--- src/rtl/aes_pkg.sv ---
// Shared AES-128 types, round constants and key-schedule FSM states.
// Blocks are byte arrays: byte 0 is the most significant byte of the vector.
package aes_pkg;

    typedef logic [7:0] byte_t;
    typedef byte_t [0:15] block_t;

    localparam int NUM_ROUNDS = 10;
    localparam logic [3:0] LAST_ROUND = 4'd10;

    typedef enum logic [1:0] {
        ST_IDLE,
        ST_EXPAND,
        ST_READY
    } state_t;

    function automatic byte_t rcon(input logic [3:0] i_round);
        byte_t w_rc;
        case (i_round)
            4'd1:    w_rc = 8'h01;
            4'd2:    w_rc = 8'h02;
            4'd3:    w_rc = 8'h04;
            4'd4:    w_rc = 8'h08;
            4'd5:    w_rc = 8'h10;
            4'd6:    w_rc = 8'h20;
            4'd7:    w_rc = 8'h40;
            4'd8:    w_rc = 8'h80;
            4'd9:    w_rc = 8'h1b;
            4'd10:   w_rc = 8'h36;
            default: w_rc = 8'h00;
        endcase
        return w_rc;
    endfunction

endpackage

--- src/rtl/sbox.sv ---
// Forward AES S-box, purely combinational table lookup.
// Entry 0 sits in the top byte of the table vector.
module sbox (
    input  logic [7:0] i_in,
    output logic [7:0] o_out
);

    localparam logic [2047:0] TABLE = {
        128'h637c777bf26b6fc53001672bfed7ab76,
        128'hca82c97dfa5947f0add4a2af9ca472c0,
        128'hb7fd9326363ff7cc34a5e5f171d83115,
        128'h04c723c31896059a071280e2eb27b275,
        128'h09832c1a1b6e5aa0523bd6b329e32f84,
        128'h53d100ed20fcb15b6acbbe394a4c58cf,
        128'hd0efaafb434d338545f9027f503c9fa8,
        128'h51a3408f929d38f5bcb6da2110fff3d2,
        128'hcd0c13ec5f974417c4a77e3d645d1973,
        128'h60814fdc222a908846eeb814de5e0bdb,
        128'he0323a0a4906245cc2d3ac629195e479,
        128'he7c8376d8dd54ea96c56f4ea657aae08,
        128'hba78252e1ca6b4c6e8dd741f4bbd8b8a,
        128'h703eb5664803f60e613557b986c11d9e,
        128'he1f8981169d98e949b1e87e9ce5528df,
        128'h8ca1890dbfe6426841992d0fb054bb16
    };

    // (255 - i_in) * 8 without arithmetic: invert and shift
    assign o_out = TABLE[{~i_in, 3'b000} +: 8];

endmodule

--- src/rtl/key_schedule.sv ---
// AES-128 key expansion: one round key per cycle into an 11-entry store.
// key_ready asserts one cycle after the last round key lands.
module key_schedule
    import aes_pkg::*;
(
    input  logic       clk,
    input  logic       rst,
    input  logic       start,
    input  block_t     key_in,
    output logic       busy,
    output logic       key_ready,
    input  logic [3:0] rd_round,
    output block_t     rd_key
);

    state_t      r_state;
    logic [3:0]  r_cnt;
    logic        r_busy;
    logic        r_key_ready;
    block_t      r_rk [0:NUM_ROUNDS];

    logic [3:0]   w_prev_idx;
    logic [127:0] w_prev;
    logic [31:0]  w_w0, w_w1, w_w2, w_w3;
    logic [31:0]  w_rot;
    logic [31:0]  w_sub;
    logic [31:0]  w_n0, w_n1, w_n2, w_n3;
    block_t       w_next;

    assign w_prev_idx = r_cnt - 4'd1;
    assign w_prev     = r_rk[w_prev_idx];

    assign w_w0 = w_prev[127:96];
    assign w_w1 = w_prev[95:64];
    assign w_w2 = w_prev[63:32];
    assign w_w3 = w_prev[31:0];

    assign w_rot = {w_w3[23:0], w_w3[31:24]};

    for (genvar g = 0; g < 4; g++) begin : g_sub
        sbox u_sbox (
            .i_in  (w_rot[31-8*g -: 8]),
            .o_out (w_sub[31-8*g -: 8])
        );
    end

    assign w_n0   = w_w0 ^ w_sub ^ {rcon(r_cnt), 24'h000000};
    assign w_n1   = w_w1 ^ w_n0;
    assign w_n2   = w_w2 ^ w_n1;
    assign w_n3   = w_w3 ^ w_n2;
    assign w_next = {w_n0, w_n1, w_n2, w_n3};

    always_ff @(posedge clk) begin
        if (rst) begin
            r_state     <= ST_IDLE;
            r_cnt       <= 4'd0;
            r_busy      <= 1'b0;
            r_key_ready <= 1'b0;
            for (int k = 0; k <= NUM_ROUNDS; k++) begin
                r_rk[k] <= '0;
            end
        end else begin
            unique case (r_state)
                ST_IDLE, ST_READY: begin
                    if (start) begin
                        r_rk[0]     <= key_in;
                        r_cnt       <= 4'd1;
                        r_state     <= ST_EXPAND;
                        r_busy      <= 1'b1;
                        r_key_ready <= 1'b0;
                    end else if (r_state == ST_READY) begin
                        r_key_ready <= 1'b1;
                    end
                end
                ST_EXPAND: begin
                    r_rk[r_cnt] <= w_next;
                    if (r_cnt == LAST_ROUND) begin
                        r_state <= ST_READY;
                        r_busy  <= 1'b0;
                    end else begin
                        r_cnt <= r_cnt + 4'd1;
                    end
                end
                default: begin
                    r_state <= ST_IDLE;
                    r_busy  <= 1'b0;
                end
            endcase
        end
    end

    assign busy      = r_busy;
    assign key_ready = r_key_ready;

    always_comb begin
        rd_key = '0;
        if (rd_round <= LAST_ROUND) begin
            rd_key = r_rk[rd_round];
        end
    end

endmodule

--- config.mk ---
export PLATFORM = ihp-sg13g2
export DESIGN_NAME = key_schedule
export DESIGN_NICKNAME = d
export VERILOG_FILES = /design/src/rtl/aes_pkg.sv /design/src/rtl/sbox.sv /design/src/rtl/key_schedule.sv
export SDC_FILE = /design/constraint.sdc
export NUM_CORES = 2
export LEC_CHECK = 0
export BUFFER_PORTS_ARGS = -buffer_cell sg13g2_buf_2
export CAP_MARGIN = 20
export CORE_UTILIZATION = 63
export DETAILED_ROUTE_END_ITERATION = 10
export PLACE_DENSITY = 0.83
export SETUP_SLACK_MARGIN = 0.5
export SYNTH_ARGS = -nofsm -noshare
export SYNTH_HDL_FRONTEND = slang
export SYNTH_SLANG_ARGS = --single-unit
--- constraint.sdc ---
create_clock -name clk -period 3.9 [get_ports clk]
set_input_delay 0.78 -clock clk [delete_from_list [all_inputs] [get_ports clk]]
set_output_delay 0.78 -clock clk [all_outputs]
set_load 0.005 [all_outputs]
Word-level counts from Yosys, hierarchy flattened

Memory sizes are Yosys's and may differ from the RTL's. A register that Yosys moved wholly into a read port is not among the register bits.
Cells that the tools add are included.

Bits in registers: 8
Input bits: 135
Output and inout port bits: 130
Word-level logic and storage cells: 64
Bits in read-only memories: 128
RAM bits: 1408
Memories kept: 2

Memory list:

| name             | depth | width | rd ports | clocked after Yosys merged registers in | wr ports | RTL line           | text |
|---|---|---|---|---|---|---|---|
| r_rk             | 11    | 128   | 2        | 0                                       | 11       | key_schedule.sv:20 | `block_t r_rk [0:NUM_ROUNDS];` |
| (name not given) | 16    | 8     | 1        | 1                                       | 0        | aes_pkg.sv:19      | `case (i_round)` |

Muxes and demuxes: 27
Order comparisons: 1
Equality and inequality tests: 6
Add/subtract/negate cells: 2
Reductions and logical operators: 8
Shift-type cells: 4
Bitwise operators: 10

Operator list:

| cell                                                           | number |
|---|---|
| variable part select 2048 x 12 -> 8 bit (first input constant) | 4 |
| 2-to-1 mux 128 bit                                             | 3 |
| bitwise XOR 32 bit                                             | 5 |
| OR reduction 128 bit                                           | 1 |
| NOT 8 bit                                                      | 4 |
| 2-to-1 mux 4 bit                                               | 5 |
| 2-to-1 mux 1 bit                                               | 14 |
| one-hot mux 4 bit (2 select lines)                             | 1 |
| != test 2 bit (second input constant)                          | 3 |
| adder 4 x 1 -> 4 bit (second input constant)                   | 1 |
| == test 4 bit (second input constant)                          | 1 |
| <= comparator 4 bit (second input constant)                    | 1 |
| 2-to-1 mux 2 bit                                               | 2 |
| one-hot mux 2 bit (2 select lines)                             | 1 |
| AND reduction 2 bit                                            | 2 |
| nonzero test 2 bit                                             | 2 |
| subtractor 4 x 1 -> 4 bit (second input constant)              | 1 |
| AND reduction 3 bit                                            | 1 |
| == test 2 x 1 -> 1 bit (second input constant)                 | 1 |
| == test 2 bit (second input constant)                          | 1 |
| logical NOT 2 bit                                              | 1 |
| one-hot mux 1 bit (2 select lines)                             | 1 |
| OR reduction 2 bit                                             | 1 |
| OR 1 bit                                                       | 1 |

Logic depth before layout (Yosys ltp)

An unclocked memory read counts as a cell.

Word-level depth: 10
Gate-level depth with buffers: 26
Mapped depth without buffers: 14

By module

Synthesis repeated with hierarchy kept, for this count alone.

Cells, all modules: 12357
Area, all modules: 225018.1 um^2

By module, submodules not included:

| module       | area an instance (um^2) | seq. area each (um^2) | times used | cells an instance |
|---|---|---|---|---|
| key_schedule | 197510.0                | 101063.9              | 1          | 9853 |
| sbox         | 6877.0                  | 0.0                   | 4          | 626 |

Worst setup path before layout

No wires, ideal clock.

Path type: flip-flop to flip-flop
From: register r_cnt[0]
To: memory r_rk[14][60] (netlist bit)
Data required time: 3.772 ns
Path buffers: 16
Slack: 1.007 ns
Cell stages (with the launch flop): 23
Period minus slack after synthesis: 2.893 ns
Arrival time: 2.765 ns
Cell sequence: dfrbpq_1 buf_16 buf_16 buf_16 buf_8 buf_8 buf_8 buf_8 buf_8 buf_8 buf_8 buf_4 buf_8 buf_8 buf_4 mux4_1 mux4_1 xnor2_1 mux2_1 a21oi_1 buf_4 buf_8 a21oi_1

RTL lines:

| item                   | RTL line           | text |
|---|---|---|
| from (decl)            | key_schedule.sv:17 | `logic [3:0] r_cnt;` |
| from (signal assigned) | key_schedule.sv:81 | `r_cnt <= r_cnt + 4'd1;` |
| to (decl)              | key_schedule.sv:20 |  |

==> out/metrics.cfg <==
[routing]
route.detailed.drc=0
wirelength_mm=751
wl_per_cell_um=44.3
dr_total_vias=133000
drtIter0Drc=17200
vias_per_cell=7.84
firstDrtPassIters=6
ant_nets=0

[clock_tree]
path_clk_slew_ns=0.02
cts.sinks=2063
h-tree-depth=6
cts_buffers=339
clk_latency_ns=0.48
cts_max_path_buffers=4
cts_tree=built
clockRootBuffer=buf_16

[run]
drv_cap=0

[logic_synthesis]
synthTopCellsByArea=dfrbpq_1, mux4_1, o21ai_1, nand3_1, nand2_1
synth_top_cell_area_share=0.437
synthXorXnorAreaFrac=0.0125
yosys.area_share.simple=0.140
synth_compound_area_frac=0.165
synth_comb_area_leader=compound AO/OA/AOI/OAI gates
seq_area_frac_synth=0.437
synth-main-ff-cell=dfrbpq_1
yosysTopAreaCell=dfrbpq_1
synthesis.area_um2=231000
synthDistinctLibCells=40
synth_cells=13100
yosysWarnings=1
synth_mux_area_frac=0.155
ys_seq_elements=2063
syn_avg_cell_area_um2=17.7

[min_path]
hp-start=r_rk[13][16]
hp-class=reg2reg
whs_path_depth=2
whs_endpoint=r_rk[13][16]

[power]
fin_total_pwr_mw=59.1
p_leak_nw=7840
p_per_area_nw_per_um2=216
ir_worst_vdd_mv=6.98

[setup_path]
cp-start-kind=flip-flop
r2r_start=r_cnt[0]
crit_top_cell=buf_1
critPathMaxFanout=8
cp_slowest_stage_delay_ns=0.26
crit_family=buffers and inverters
rr_endpoint=r_rk[8][27]
timing_worst_setup_path_type=reg2reg
rrSetupSlack_ns=0.05
reg2reg_depth=27
path_buf_inv=15
arrival_ns=4.20
slowest_stage=o21ai_1
required_ns=4.25
end_kind=flip-flop

[global_route]
grt_max_degree=17
grt.overflow.total=0
grt_util_metal3=0.322
grt-busiest-layer=Metal2
grt_use_metal2=0.470
grt_pass1_wl_mm=1010
antenna_found_initial=3
grt.metal4_usage=0.0639
grtUsageTotal=0.213
grt_pass1_vias=119000

[timing]
finalCriticalPeriod_ns=3.85
hold_violations=0
rsz0062_at_grt=yes
clock.fmax_ghz=0.260
finalClockSkew_ns=0.0241
relSlewSlack=0.542
worst_pin_slew_ns=1.15
drv_slew=0
timing.final.crit_share=0.988
fanout_violations=2
finalSetupTns_ns=0
fin_ws_ns=0.0469
setup-violations-final=0

[placed_design]
dp.cells=16300
dp_slack_ns=-0.248
portBuffers=264
dp_hpwl_mm=523
gp_congestion=0.717

[floorplanning]
coreArea_um2=364000
die_area_um2=411000
taps=0
die_w_um=641
die_y_um=641
initial_core_util=0.636
rows=159
io_pins=265

[cells_and_area]
area_delta_synth_final_pct=18.1
final_common_cell=o21ai_1
fillCellCount=13700
layout_common_cells=o21ai_1, tiehi, dfrbpq_1, buf_1, nand2_1
final_layout_size_suffix_gt1_frac=0.110
nets=17100
final_cells=17000
postLayoutCoreUtil=0.751

[status]
status=complete, but fails checks
violations=max-fanout violations

## Yosys cell counts (281+ instances only)
cell	count
a21oi_1	771
dfrbpq_1	2063
nand2_1	1404
buf_4	308
nor2_1	481
nand3_1	1199
buf_2	283
buf_1	983
a22oi_1	364
mux2_1	281
o21ai_1	2540
mux4_1	806
## kinds of logic after synthesis
logic type | count (synthesis)
DFF | 2063
muxes | 1087
AOI/OAI and AO/OA | 3974
buffers and inverters | 1896
and+or+nand+nor | 3843
other | 1
xor gates and xnor gates | 200
## timing repair
action                                  4_1_cts  5_1_grt
resized for setup                           360      207
hold buffers                                  0        0
setup buffers                               184      106
endpoints found under the setup margin     2072     2073
pin swaps                                   117       96
gates cloned                                  0        0
## through the flow
step,hold WS [ns],instance area [um^2]
5_1_grt,0.291,273000
6_report,0.281,273000
4_1_cts,0.283,271000
3_5_place_dp,0.275,253000
2_1_floorplan,0.260,246000
3_3_place_gp,0.270,253000
## worst reg2reg max path, delay by kind of cell (launching register included)
family / cells / stage delay (ns)
AO/OA/AOI/OAI: 8 / 1.16
flip-flops: 1 / 0.25
multiplexers: 2 / 0.42
buffers and inverters: 15 / 1.60
AND/OR/NAND/NOR: 2 / 0.32
## power by group
group | internal, mW | switching (mW)
Combinational | 4.02 | 5.56
Sequential | 29.2 | 0.260
Clock | 12.9 | 7.12
## cell type report
cell class | count | area [um^2] | share of cell area
multi-input cells | 9104 | 110000 | 0.403
flip-flops and latches | 2063 | 101000 | 0.370
repair buffers | 3315 | 31200 | 0.114
clock buffers | 345 | 15600 | 0.0572
tie cells | 2063 | 15000 | 0.0548
inverters | 68 | 385 | 0.00141
diodes | 4 | 21.8 | 0.0000796
clock inverters | 1 | 5.44 | 0.0000199
## per-layer routing
layer   routed length, um  vias up
Metal4             134000     1289
Metal5              18600        -
Metal3             304000    14400
Metal1                  -    55700
Metal2             294000    61600
## worst max path at each step
stage,from,to,slack (ns),cells after the start
after floorplan,r_cnt[0],r_rk[14][60],1.01,22
after global placement,r_cnt[0],r_rk[0][0],-0.12,20
after detailed placement,r_cnt[0],r_rk[4][9],-0.25,18
after CTS,r_cnt[1],r_rk[13][18],0.36,19
after global routing,r_cnt[0],r_rk[8][27],-0.006,27
final,r_cnt[0],r_rk[8][27],0.05,27
## registers in the layout (all words and copies together) (netlist names), named ones only
name and cells:
r_cnt 4, r_rk 2048, r_state 2, key_ready 1
(Power assumes the default switching activity.)
